`src/rtl/qspi_flash_responder.sv`:
```
// qspi_flash_responder: QSPI NOR-flash target that maps controller commands onto a byte-wide memory port
// Ports: clk/rst system clock and sync active-high reset; f_cs/f_sclk/f_dq_i async flash pads;
// f_dq_o/f_dq_oe pad drive and per-line enable; mem_addr/mem_rd_en/mem_rdata/mem_wr_en/mem_wdata/mem_erase
// byte memory port (rdata valid 1 clk after rd_en); busy mirrors the WIP status bit.
module qspi_flash_responder #(
    parameter logic [23:0] JEDEC_ID = 24'h20BA18,
    parameter int PROG_CYCLES = 1024,
    parameter int ERASE_CYCLES = 65536
) (
    input  logic        clk,
    input  logic        rst,
    input  logic        f_cs,
    input  logic        f_sclk,
    input  logic [3:0]  f_dq_i,
    output logic [3:0]  f_dq_o,
    output logic [3:0]  f_dq_oe,
    output logic [23:0] mem_addr,
    output logic        mem_rd_en,
    input  logic [7:0]  mem_rdata,
    output logic        mem_wr_en,
    output logic [7:0]  mem_wdata,
    output logic        mem_erase,
    output logic        busy
);
    typedef enum logic [3:0] {IDLE, CMD, ADDR, DUMMY, RD_DATA, WR_DATA, STATUS, ID, IGNORE} state_t;
    state_t state;
    logic [1:0] cs_s, sclk_s;
    logic [3:0] dq_m, dq;
    logic cs_d, sclk_d, quad, wr_any, erase_arm, wel, wip, rd_q;
    logic [4:0] cnt;
    logic [7:0] sh_in, sh_out, cmd, ptr, rbuf, op, ld, nb, id_byte;
    logic [1:0] idx;
    logic [23:0] addr, full;
    logic [31:0] wip_cnt;
    logic rise, fall, cs_rise, cs_fall, wip_eff, out_st;
    assign busy = wip;
    always_comb begin
        rise = sclk_s[1] & ~sclk_d;
        fall = ~sclk_s[1] & sclk_d;
        cs_rise = cs_s[1] & ~cs_d;
        cs_fall = ~cs_s[1] & cs_d;
        // a counter expiring this clk no longer blocks a command decoded on the same clk
        wip_eff = wip & (wip_cnt != 32'd1);
        op = {sh_in[6:0], dq[0]};
        full = {addr[22:0], dq[0]};
        id_byte = idx == 2'd0 ? JEDEC_ID[23:16] : idx == 2'd1 ? JEDEC_ID[15:8] : idx == 2'd2 ? JEDEC_ID[7:0] : 8'h00;
        ld = state == STATUS ? {6'b0, wel, wip} : state == ID ? id_byte : rbuf;
        nb = cnt == 5'd0 ? ld : sh_out;
        out_st = state == RD_DATA || state == STATUS || state == ID;
    end
    always_ff @(posedge clk) begin
        if (rst) begin
            cs_s <= 2'b11;
            sclk_s <= 2'b00;
            dq_m <= '0;
            dq <= '0;
            cs_d <= 1'b1;
            sclk_d <= 1'b0;
            state <= IDLE;
            cnt <= '0;
            sh_in <= '0;
            sh_out <= '0;
            cmd <= '0;
            addr <= '0;
            ptr <= '0;
            idx <= '0;
            quad <= 1'b0;
            wr_any <= 1'b0;
            erase_arm <= 1'b0;
            wel <= 1'b0;
            wip <= 1'b0;
            wip_cnt <= '0;
            rd_q <= 1'b0;
            rbuf <= '0;
            f_dq_o <= '0;
            f_dq_oe <= '0;
            mem_addr <= '0;
            mem_rd_en <= 1'b0;
            mem_wr_en <= 1'b0;
            mem_wdata <= '0;
            mem_erase <= 1'b0;
        end else begin
            cs_s <= {cs_s[0], f_cs};
            sclk_s <= {sclk_s[0], f_sclk};
            dq_m <= f_dq_i;
            dq <= dq_m;
            cs_d <= cs_s[1];
            sclk_d <= sclk_s[1];
            mem_rd_en <= 1'b0;
            mem_wr_en <= 1'b0;
            mem_erase <= 1'b0;
            rd_q <= mem_rd_en;
            if (rd_q) rbuf <= mem_rdata;
            if (wip) begin
                wip_cnt <= wip_cnt - 32'd1;
                if (wip_cnt == 32'd1) wip <= 1'b0;
            end
            if (cs_rise) begin
                state <= IDLE;
                f_dq_oe <= '0;
                f_dq_o <= '0;
                cnt <= '0;
                wel <= cmd == 8'h06 ? 1'b1 : (cmd == 8'h04 || wr_any || erase_arm) ? 1'b0 : wel;
                if (wr_any || erase_arm) begin
                    wip <= 1'b1;
                    wip_cnt <= 32'(erase_arm ? ERASE_CYCLES : PROG_CYCLES);
                end
                if (erase_arm) begin
                    mem_erase <= 1'b1;
                    mem_addr <= {addr[23:12], 12'h000};
                end
                wr_any <= 1'b0;
                erase_arm <= 1'b0;
            end else if (cs_fall) begin
                state <= CMD;
                cnt <= '0;
                cmd <= '0;
                quad <= 1'b0;
                idx <= '0;
                wr_any <= 1'b0;
                erase_arm <= 1'b0;
            end else if (rise) begin
                case (state)
                    CMD: begin
                        sh_in <= op;
                        cnt <= cnt + 5'd1;
                        if (cnt == 5'd7) begin
                            cnt <= '0;
                            // a rejected opcode is recorded as 0x00 so cs rise has no side effect
                            cmd <= (wip_eff && op != 8'h05) ? 8'h00 : op;
                            if (wip_eff && op != 8'h05) state <= IGNORE;
                            else case (op)
                                8'h05, 8'h9F: begin
                                    state <= op == 8'h05 ? STATUS : ID;
                                    f_dq_oe <= 4'b0010;
                                end
                                8'h03, 8'h6B: state <= ADDR;
                                8'h32, 8'h20: state <= wel ? ADDR : IGNORE;
                                default: state <= IGNORE;
                            endcase
                        end
                    end
                    ADDR: begin
                        addr <= full;
                        cnt <= cnt + 5'd1;
                        if (cnt == 5'd23) begin
                            cnt <= '0;
                            case (cmd)
                                8'h03, 8'h6B: begin
                                    state <= cmd == 8'h03 ? RD_DATA : DUMMY;
                                    f_dq_oe <= cmd == 8'h03 ? 4'b0010 : 4'b0000;
                                    quad <= cmd == 8'h6B;
                                    mem_addr <= full;
                                    mem_rd_en <= 1'b1;
                                end
                                8'h32: begin
                                    state <= WR_DATA;
                                    ptr <= full[7:0];
                                end
                                default: begin
                                    state <= IGNORE;
                                    erase_arm <= 1'b1;
                                end
                            endcase
                        end
                    end
                    DUMMY: begin
                        cnt <= cnt + 5'd1;
                        if (cnt == 5'd7) begin
                            cnt <= '0;
                            state <= RD_DATA;
                            f_dq_oe <= 4'b1111;
                        end
                    end
                    WR_DATA: begin
                        sh_in <= {sh_in[3:0], dq};
                        cnt <= {4'b0, ~cnt[0]};
                        if (cnt[0]) begin
                            mem_wr_en <= 1'b1;
                            mem_wdata <= {sh_in[3:0], dq};
                            mem_addr <= {addr[23:8], ptr};
                            ptr <= ptr + 8'd1;
                            wr_any <= 1'b1;
                        end
                    end
                    // any bit past the 32nd disqualifies a pending erase
                    IGNORE: erase_arm <= 1'b0;
                    default: ;
                endcase
            end else if (fall && out_st) begin
                if (quad) begin
                    f_dq_o <= nb[7:4];
                    sh_out <= {nb[3:0], 4'h0};
                    cnt <= {4'b0, ~cnt[0]};
                end else begin
                    f_dq_o <= {2'b0, nb[7], 1'b0};
                    sh_out <= {nb[6:0], 1'b0};
                    cnt <= cnt == 5'd7 ? 5'd0 : cnt + 5'd1;
                end
                // each byte load prefetches the next address so rbuf is ready a byte ahead
                if (cnt == 5'd0 && state == RD_DATA) begin
                    mem_rd_en <= 1'b1;
                    mem_addr <= mem_addr + 24'd1;
                end
                if (cnt == 5'd0 && state == ID && idx != 2'd3) idx <= idx + 2'd1;
            end
        end
    end
endmodule

```
`config.mk`:
```
export PLATFORM = ihp-sg13g2
export DESIGN_NAME = qspi_flash_responder
export DESIGN_NICKNAME = d
export VERILOG_FILES = /design/src/rtl/qspi_flash_responder.sv
export SDC_FILE = /design/constraint.sdc
export NUM_CORES = 1
export LEC_CHECK = 0
export ABC_CLOCK_PERIOD_IN_PS = 1600
export BUFFER_PORTS_ARGS = -buffer_cell sg13g2_buf_2
export CAP_MARGIN = 20
export CELL_PAD_IN_SITES_DETAIL_PLACEMENT = 0
export CELL_PAD_IN_SITES_GLOBAL_PLACEMENT = 1
export CORE_UTILIZATION = 44
export CTS_BUF_LIST = sg13g2_buf_4 sg13g2_buf_8 sg13g2_buf_16
export CTS_CLUSTER_DIAMETER = 40
export DETAILED_ROUTE_END_ITERATION = 7
export GPL_ROUTABILITY_DRIVEN = 0
export PLACE_DENSITY = 0.79
export SLEW_MARGIN = 20
export SYNTH_ARGS = -nofsm -noshare
export SYNTH_HDL_FRONTEND = slang
export SYNTH_SLANG_ARGS = --single-unit
```
`constraint.sdc`:
```
create_clock -name clk -period 1.6 [get_ports clk]
set_clock_uncertainty 0.15 [all_clocks]
set_input_delay 0.32 -clock clk [delete_from_list [all_inputs] [get_ports clk]]
set_output_delay 0.32 -clock clk [all_outputs]
set_load 0.01 [all_outputs]
```
==> out/metrics.cfg, run 1 <==
[die]
rows = 51
die_h_um = 231.0
pin_count = 60
taps = 0
core_um2 = 37660
die_w_um = 231.0
initial_core_util = 0.4489
die-area_um2 = 53370

[logic_synthesis]
synth_ff_type = dfrbpq_1
ys_ff_latch = 166
yosysTopAreaCellShare = 0.4811
synth_largest_area_cell = dfrbpq_1
synth.area.top_cells = dfrbpq_1, nand2_1, a21oi_1
syn_area_um2 = 16900
yosysSeqAreaShare = 0.4811
netlist_instances = 1123
yosysWarnings = 1
syn_avg_cell_area_um2 = 15.05
synth_cell_types = 33

[clock_tree]
cts_tree = done
clk_latency_ns = 0.37
clk_pin_slew_ns = 0.03
clockBufferDepth = 3
clock-sinks = 166
cts-buffers-inserted = 49
cts_root_buf = buf_8
ctsHtreeMaxLevel = 5

[outcome]
status = finished, violations left
violations = max-fanout violations

[route]
ant_nets = 0
firstDrtPassIters = 4
wl_per_cell_um = 22.18
drt_wl_total_um = 34050
drc = 0
vias_per_cell = 5.642
drt_iter0_drc = 376
vias = 8660

[power_and_ir_drop]
ir_worst_vdd_mv = 10.33
sw_frac_of_total = 0.1539
finalPower_mw = 10.36
clkPwrFrac = 0.420
leakagePower_nw = 1104
power.switching_mw = 1.595
p_seq_frac = 0.546
p_comb_frac = 0.034
power_density_nw_per_um2 = 472.9
internal_power_mw = 8.769

[global_routing]
grt_pass1_vias = 8825
grtUsageTotal = 0.08439
grt_max_degree = 17
grt_pass1_wl_um = 54540
antenna_found_initial = 0
grt_remaining_overflow = 0

[timing]
slew_violations = 0
tightest_slew_ns = 0.3563
timing.fmax_mhz = 632.6
slew_headroom = 0.8579
finalHoldViolations = 0
setup_viol = 0
fin_crit_ns = 1.581
fin_tns_setup_ns = 0
drv_fanout = 1
grt_setup_unrepaired = true
finalCritPeriodShare = 0.9879

[hold_path]
hp-class = flop to flop

[placed_design]
io_buffers = 59
hpwl_um = 26020

[setup_path]
critPathKind = flop to flop
critPathCaptureType = flop
crit_required_ns = 1.66
path_max_fanout = 8
arrival_ns = 1.64
cp-start-kind = flop

[finish]
antenna_cells = 0
fin_nets = 1547
drive_gt1_frac = 0.1401
area_growth_pct = 29.66
fill_cells = 2055

[run]
drv_cap = 0

==> synth_stat cells, types with 5 or more instances <==
library cell,instances
dfrbpq_1,166
nand2_1,155
a21oi_1,117
o21ai_1,90
nor2_1,89
buf_1,76
inv_1,45
nand3_1,40
nor2b_1,37
nor3_1,34
nand2b_1,26
a21o_1,22
nor4_1,21
nand4_1,20
a221oi_1,19
xnor2_1,19
buf_2,18
or2_1,18
a22oi_1,17
and3_1,16
mux2_1,15
and2_1,13
or3_1,10
nand3b_1,8
or4_1,7
xor2_1,7
and4_1,6
buf_4,5
==> power by group through the flow <==
stage	clock network [mW]	logic, mW	registers, mW
after detailed placement	0	0.296	5.70
after global placement	0	0.295	5.70
after global routing	4.59	0.396	5.65
after floorplan	0	0.179	5.70
final	4.35	0.356	5.66
after CTS	4.41	0.320	5.65
==> layout by cell type (no fill, tap or decap), types with 14 or more instances in the layout <==
master         instances
a21o_1                22
a21oi_1              105
a221oi_1              19
a22oi_1               17
and3_1                16
buf_1                161
buf_16                21
buf_2                 90
buf_8                 43
dfrbpq_1             158
dlygate4sd3_1         14
inv_1                 51
mux2_1                15
nand2_1              151
nand2b_1              24
nand3_1               40
nand4_1               20
nor2_1                86
nor2b_1               35
nor3_1                27
nor4_1                16
o21ai_1               90
or2_1                 18
tiehi                166
xnor2_1               19
==> cell families (layout without fill, tap and decap cells) <==
family,count (synthesis),after routing,share of synthesized area
mux,15,15,0.01610
buf+inv,144,391,0.06107
simple gates,506,506,0.2642
other cells,1,166,0.0004293
compound gates,265,265,0.1548
xor+xnor,26,26,0.02233
flops,166,166,0.4811
==> state kept, by name (all words and copies together), names as in the netlist, 5 cells and up <==
register / count
cnt: 5
sh_in: 7
wip_cnt: 32
mem_addr: 24
ptr: 8
sh_out: 7
cmd: 8
addr: 24
mem_wdata: 8
rbuf: 8
==> area by class of cell <==
cell class	instances	area, um2	share of cell area
Sequential cell	166	8147	0.3717
Multi-Input combinational cell	812	7949	0.3627
Timing Repair Buffer	291	2836	0.1294
Clock buffer	49	1504	0.06863
Tie cell	166	1205	0.05497
Inverter	45	244.9	0.01118
Clock inverter	6	32.66	0.001490
==> worst max-delay path, cell delays in order, from the launching register on <==
cell,delay (ns)
dfrbpq_1,0.22
nand3_1,0.12
nor2b_1,0.12
nand3b_1,0.16
a221oi_1,0.21
buf_8,0.17
buf_16,0.09
nand2_2,0.03
a221oi_1,0.16
==> path summary, 6_finish.rpt <==
| path | startpoint | endpoint | slack [ns] | depth (start not counted) |
|---|---|---|---|---|
| max | cmd[6] | mem_addr[23] | 0.02 | 8 |
| min | dq_m[1] | dq[1] | 0.10 | 1 |
| max reg2reg | cmd[6] | mem_addr[23] | 0.02 | 8 |
| min reg2reg | dq_m[1] | dq[1] | 0.10 | 1 |
==> what timing repair did <==
item	in CTS	in global routing
gates resized for setup	10	59
pin swaps	8	26
hold endpoints to repair	14	0
setup buffers	2	18
cloned	0	0
setup endpoints to repair	11	65
hold buffers	14	0
==> metal layers <==
metal	up-vias	wire [um]	part of all wire	GRT usage
Metal3	170	15750	0.46	0.1417
Metal2	3840	17340	0.51	0.2012
Metal4	4	905	0.027	0.0004865
Metal1	4646	-	-	-
Metal5	-	46	0.0014	0
==> per-stage QoR <==
step | setup slack, ns | instances | area [um2] | util | hold WS [ns]
5_1_grt | -0.1011 | 1535 | 21920 | 0.5820 | 0.1198
2_1_floorplan | 0.04181 | 1288 | 18100 | - | 0.09636
3_5_place_dp | -0.05972 | 1446 | 19550 | 0.5190 | 0.09994
4_1_cts | -0.04808 | 1517 | 21380 | 0.5677 | 0.1062
6_report | 0.01931 | 1535 | 21920 | 0.5820 | 0.1032
3_3_place_gp | -0.01501 | 1446 | 19550 | 0.5190 | 0.09731
(Power assumes the default switching activity.)
==> run 2, diff against run 1 <==
BUFFER_PORTS_ARGS = default   (was -buffer_cell sg13g2_buf_2)
CELL_PAD_IN_SITES_DETAIL_PLACEMENT = 1   (was 0)
CORE_UTILIZATION = 45   (was 44)
DONT_BUFFER_PORTS = 1   (was default)
PLACE_DENSITY = 0.78   (was 0.79)
==> run 2 against run 1 <==
Effect of this change: the flow finishes with violations (negative hold slack, max-fanout violations, negative setup slack); sequential cell count unchanged; combinational power shrank 7.0%; hold slack got worse by 0.11 ns; cell area fell by 1.5%; first-iteration DRC count grew 7.2%; maximum frequency fell by 7.0%; via count up 1.2%; sequential share of layout area increased by 0.58 points; clock-buffer cell count is the same.
==> out/metrics.cfg, run 2 (synthesis gave the netlist of run 1 again) <==
[outcome]
status = finished, violations left
violations = negative hold slack, max-fanout violations, negative setup slack

[power_and_ir_drop]
internal_power_mw = 8.746  ; -0.26%
finalPower_mw = 10.36  ; about the same
power_density_nw_per_um2 = 480.2  ; +1.6%
ir_worst_vdd_mv = 6.808  ; -34%
clkPwrFrac = 0.422  ; +0.002
leakagePower_nw = 900.3  ; -18%
p_seq_frac = 0.546  ; about the same
sw_frac_of_total = 0.1561  ; +0.002163
p_comb_frac = 0.032  ; -0.002
power.switching_mw = 1.617  ; +1.4%

[timing]
setup_viol = 26  ; +26
timing.fmax_mhz = 588.5  ; -7.0%
finalCritPeriodShare = 1.062  ; +0.07404
grt_setup_unrepaired = true
post-route-worst-setup-slack_ns = -0.09916  ; -0.1185 ns
fin_crit_ns = 1.699  ; +0.1185 ns
drv_fanout = 2  ; +1
tightest_slew_ns = 0.3317  ; -0.02453 ns
finalHoldViolations = 2  ; +2
slew_headroom = 0.8677  ; +0.009781
slew_violations = 0  ; unchanged
fin_tns_setup_ns = -0.8729  ; -0.8729 ns
holdWs_ns = -0.01065  ; -0.1139 ns

[global_routing]
grt_remaining_overflow = 0  ; unchanged
grt_max_degree = 106  ; +89
grt_pass1_vias = 8946  ; +1.4%
antenna_found_initial = 0  ; unchanged
grtUsageTotal = 0.09498  ; +0.01059
grt_pass1_wl_um = 59260  ; +8.7%

[clock_tree]
clock-sinks = 166  ; unchanged
ctsHtreeMaxLevel = 5  ; unchanged
clk_latency_ns = 0.37  ; about the same
clk_pin_slew_ns = 0.03  ; about the same
clockBufferDepth = 3  ; unchanged
cts_tree = done
cts-buffers-inserted = 49  ; unchanged
cts_root_buf = buf_8

[route]
vias_per_cell = 5.926  ; +5.0%
wl_metal2_um = 21980  ; +27%
drc = 0  ; unchanged
metal4_length_um = 1060  ; +17%
drt_wl_total_um = 39380  ; +16%
wl_per_cell_um = 26.63  ; +20%
vias = 8765  ; +1.2%
ant_nets = 0  ; unchanged
drt_iter0_drc = 403  ; +7.2%
firstDrtPassIters = 4  ; unchanged
dr_wl_metal3_um = 16340  ; +3.7%

[die]
die_w_um = 228.8  ; -0.95%
pin_count = 60  ; unchanged
die-area_um2 = 52360  ; -1.9%
rows = 50  ; -2.0%
taps = 0  ; unchanged
die_h_um = 228.8  ; -0.95%
initial_core_util = 0.4624  ; +0.01352
core_um2 = 36560  ; -2.9%

[setup_path]
cp-start-kind = flop
path_max_fanout = 8  ; unchanged
crit_required_ns = 1.66  ; about the same
rrSetupSlack_ns = -0.1  ; -0.12 ns
arrival_ns = 1.76  ; +0.12 ns
critPathKind = flop to flop
critPathCaptureType = flop

[placed_design]
hpwl_um = 27300  ; +4.9%
dpl.cell_count = 1350  ; -6.6%
io_buffers = 0  ; -100%

[finish]
regMostFlops = wip_cnt
drive_gt1_frac = 0.1116  ; -0.02850
largest_register_ffs = 32  ; unchanged
fill_cells = 2488  ; +21%
reg.largest.list = wip_cnt (32), addr (24), mem_addr (24)
fin_nets = 1491  ; -3.6%
layout_commonest_cell = tiehi
area_growth_pct = 27.67
most-common-layout-cells = tiehi, dfrbpq_1, nand2_1
final_cells = 1479  ; -3.6%
antenna_cells = 0  ; unchanged

[hold_path]
hp-class = input pin to flop

[run]
drv_cap = 0  ; unchanged

run 2: repair_timing:
action,4_1_cts,5_1_grt
setup endpoints to repair,31,96
pin swaps,10,36
gates resized for setup,16,70
hold buffers,35,2
endpoints found under the hold margin,98,76
setup buffers,6,33
run 2: cell type report:
type | instances | area, um2 | area share
sequential | 166 | 8147 | 0.3775
inverter | 45 | 244.9 | 0.01135
tie | 166 | 1205 | 0.05582
clock inverter | 6 | 32.66 | 0.001513
multi-input combinational | 812 | 8002 | 0.3707
timing repair buffer | 235 | 2448 | 0.1134
clock buffer | 49 | 1504 | 0.06969
run 2: metal layers:
metal,part of all wire,global-route usage
Metal5,0,0
Metal4,0.027,0.001335
Metal3,0.42,0.1431
Metal2,0.56,0.2457
run 2: final timing paths:
path / start / to / cells after the start
worst max register to register: state[3] / mem_addr[12] / 8
worst min register to register: addr[23] / addr[23] / 2
worst max-delay path: state[3] / mem_addr[12] / 8
worst min-delay path: rst / f_dq_o[1] / 3
run 2: power by group through the flow:
stage          Sequential [mW]  Clock [mW]  Combinational, mW
2_1_floorplan             5.70           0              0.179
3_3_place_gp              5.70           0              0.220
3_5_place_dp              5.70           0              0.223
4_1_cts                   5.65        4.43              0.262
5_1_grt                   5.65        4.62              0.366
6_report                  5.66        4.38              0.331
run 2: stage by stage:
stage                     worst slack (ns)  area [um2]  utilization  hold slack [ns]
after global placement            -0.03485       18630       0.5095          0.09782
after CTS                         0.001626       20860       0.5706         -0.08993
final                             -0.09916       21580       0.5903         -0.01065
after detailed placement           -0.1381       18630       0.5095          0.09979
after floorplan                    0.04181       18100            -          0.09636
after global routing               -0.2079       21580       0.5903          0.02054
run 2: critical path, cell delays in order, from the launching register on:
cell and delay [ns]:
dfrbpq_1 0.22, nand2b_1 0.14, nor4_2 0.16, a221oi_1 0.14, a221oi_1 0.23, buf_8 0.16
buf_8 0.09, o21ai_1 0.06, a221oi_1 0.18
==> run 3, diff against run 2 <==
CELL_PAD_IN_SITES_DETAIL_PLACEMENT = 0   (was 1)
CELL_PAD_IN_SITES_GLOBAL_PLACEMENT = 2   (was 1)
CORE_UTILIZATION = 38   (was 45)
PLACE_DENSITY = 0.79   (was 0.78)
==> run 3 against run 2 <==
Effect of this change: the flow finishes with violations (max-fanout violations); sequential cell count did not move; maximum frequency increased by 6.7%; largest cell class unchanged; combinational power about the same; total power is essentially flat; die area increased by 16%; worst setup slack better by 0.11 ns; final cell count increased by 0.34%; clock-buffer cell count is the same; routed wire length down 10%; global-route usage shrank 1.9 points; utilization fell by 9.5 points; non-clock buffer count grew 5; critical endpoint is now f_dq_oe[1].
==> out/metrics.cfg, run 3 (synthesis gave the netlist of run 1 again) <==
[route]
vias_per_cell = 5.729  ; -3.3%
wl_per_cell_um = 23.80  ; -11%
ant_nets = 0  ; unchanged
wl_metal2_um = 18240  ; -17%
metal4_length_um = 537  ; -49%
drt_iter0_drc = 349  ; -13%
firstDrtPassIters = 4  ; unchanged
dr_wl_metal3_um = 16510  ; +1.0%
drt_wl_total_um = 35320  ; -10%
drc = 0  ; unchanged
vias = 8502  ; -3.0%

[die]
die_w_um = 245.9  ; +7.5%
die_h_um = 245.9  ; +7.5%
core_um2 = 43710  ; +20%
rows = 55  ; +10%
die-area_um2 = 60470  ; +16%
taps = 0  ; unchanged
pin_count = 60  ; unchanged
initial_core_util = 0.3868  ; -0.07562

[setup_path]
crit_start = wip_cnt[3]
regToRegStartpoint = wip_cnt[3]
critical-path-slowest-cell = or4_1
critPathKind = flop to flop
cp.depth = 9  ; +1
cp_num_buf_inv = 3  ; +1
rrSetupSlack_ns = 0.007  ; +0.11 ns
cp-start-kind = flop
crit_required_ns = 1.70  ; +0.04 ns
cp_top_family = simple AND/OR/NAND/NOR gates
arrival_ns = 1.69  ; -0.07 ns
path_max_fanout = 3  ; -5
cp_cell_sequence = or4_1, nor4_2, buf_1, nand4_1, buf_2, nand4_1, nand4_1, buf_2, mux2_1
reg2reg_depth = 9  ; +1
r2r_end = f_dq_oe[1]
worst_path_largest_cell_delay_ns = 0.25  ; +0.02 ns
critPathCaptureType = flop
endpoint = f_dq_oe[1]
cpMostUsedCell = nand4_1

[finish]
area_growth_pct = 27.97
largest_register_ffs = 32  ; unchanged
fin_nets = 1496  ; +0.34%
regMostFlops = wip_cnt
reg.largest.list = wip_cnt (32), addr (24), mem_addr (24)
fill_cells = 2623  ; +5.4%
antenna_cells = 0  ; unchanged
utilization = 0.4949  ; -0.09539
fin_area_um2 = 21630  ; +0.24%
most-common-layout-cells = tiehi, dfrbpq_1, nand2_1
final_cells = 1484  ; +0.34%
drive_gt1_frac = 0.1018  ; -0.009810
layout_commonest_cell = tiehi

[power_and_ir_drop]
p_comb_frac = 0.032  ; about the same
p_seq_frac = 0.546  ; about the same
leakagePower_nw = 1482  ; +65%
internal_power_mw = 8.754  ; about the same
sw_frac_of_total = 0.1552  ; -0.0008610
finalPower_mw = 10.36  ; about the same
ir_worst_vdd_mv = 10.94  ; +61%
clkPwrFrac = 0.423  ; about the same
power.switching_mw = 1.608  ; -0.55%
power_density_nw_per_um2 = 479.1  ; -0.24%

[hold_path]
hp-class = input pin to flop

[clock_tree]
ctsHtreeMaxLevel = 5  ; unchanged
clock-sinks = 166  ; unchanged
clk_pin_slew_ns = 0.02  ; about the same
cts_tree = done
clk_latency_ns = 0.37  ; about the same
clockBufferDepth = 3  ; unchanged
cts-buffers-inserted = 49  ; unchanged
cts_root_buf = buf_8

[outcome]
status = finished, violations left
violations = max-fanout violations

[global_routing]
grt_remaining_overflow = 0  ; unchanged
grt_max_degree = 106  ; unchanged
grtUsageTotal = 0.07584  ; -0.01914
grt_pass1_wl_um = 55350  ; -6.6%
grt_pass1_vias = 8790  ; -1.7%
antenna_found_initial = 0  ; unchanged

[timing]
drv_fanout = 3  ; +1
grt_setup_unrepaired = true
timing.fmax_mhz = 627.9  ; +6.7%
fin_crit_ns = 1.593  ; -0.1065 ns
setup_viol = 0  ; -100%
slew_violations = 0  ; unchanged
finalHoldViolations = 0  ; -2
finalCritPeriodShare = 0.9954  ; -0.06655
post-route-worst-setup-slack_ns = 0.007315  ; +0.1065 ns
tightest_slew_ns = 0.7586  ; +0.4269 ns
slew_headroom = 0.6974  ; -0.1702

[placed_design]
place_area_um2 = 18850  ; +1.2%
dpl.cell_count = 1367  ; +1.3%
hpwl_um = 25970  ; -4.9%
place_ws_ns = -0.05809  ; +0.07998 ns
io_buffers = 0  ; unchanged

[run]
drv_cap = 0  ; unchanged

-- run 3: layout make-up --
| type | count | area [um2] | share of cell area |
|---|---|---|---|
| sequential | 166 | 8139 | 0.3762 |
| multi-input combinational | 812 | 7942 | 0.3671 |
| timing repair buffer | 240 | 2564 | 0.1185 |
| clock buffer | 49 | 1504 | 0.06953 |
| tie | 166 | 1205 | 0.05569 |
| inverter | 45 | 246.8 | 0.01141 |
| clock inverter | 6 | 32.66 | 0.001510 |
-- run 3: timing repair --
| action | 4_1_cts | 5_1_grt |
|---|---|---|
| hold buffers | 35 | 3 |
| endpoints found under the hold margin | 97 | 52 |
| setup endpoints to repair | 10 | 117 |
| gates resized for setup | 2 | 62 |
| pin swaps | 2 | 26 |
| setup buffers | 0 | 24 |
-- run 3: power by group through the flow --
stage                     logic [mW]  registers (mW)  clock network, mW
after floorplan                0.179            5.70                  0
after global placement         0.235            5.70                  0
after detailed placement       0.234            5.70                  0
after CTS                      0.269            5.65               4.46
after global routing           0.368            5.65               4.65
final                          0.329            5.66               4.38
-- run 3: worst reg2reg max path, stage by stage (launching register included) --
cell	delay (ns)
dfrbpq_2	0.18
or4_1	0.25
nor4_2	0.17
buf_1	0.10
nand4_1	0.09
buf_2	0.12
nand4_1	0.05
nand4_1	0.13
buf_2	0.12
mux2_1	0.13
-- run 3: metrics by stage --
step,hold WS (ns),TNS (ns)
after CTS,-0.1436,0
final,0.008628,0
after global placement,0.09740,-0.07529
after detailed placement,0.09806,-0.1203
after floorplan,0.09636,0
after global routing,0.04945,-1.049
-- run 3: layer usage --
metal | GRT usage | share of wire | up-vias
Metal5 | 0 | 0.00099 | -
Metal1 | - | - | 4536
Metal3 | 0.1273 | 0.47 | 95
Metal4 | 0 | 0.015 | 6
Metal2 | 0.1813 | 0.52 | 3865
-- run 3: worst min path at each step --
stage                      to  cells past startpoint  slack [ns]     from
global placement        dq[2]                      1         0.1  dq_m[2]
CTS                 mem_wr_en                      1       -0.14      rst
finish              f_dq_o[1]                      3       0.009      rst
floorplan               dq[0]                      1         0.1  dq_m[0]
global route        f_dq_o[1]                      3        0.05      rst
detailed placement      dq[2]                      1         0.1  dq_m[2]
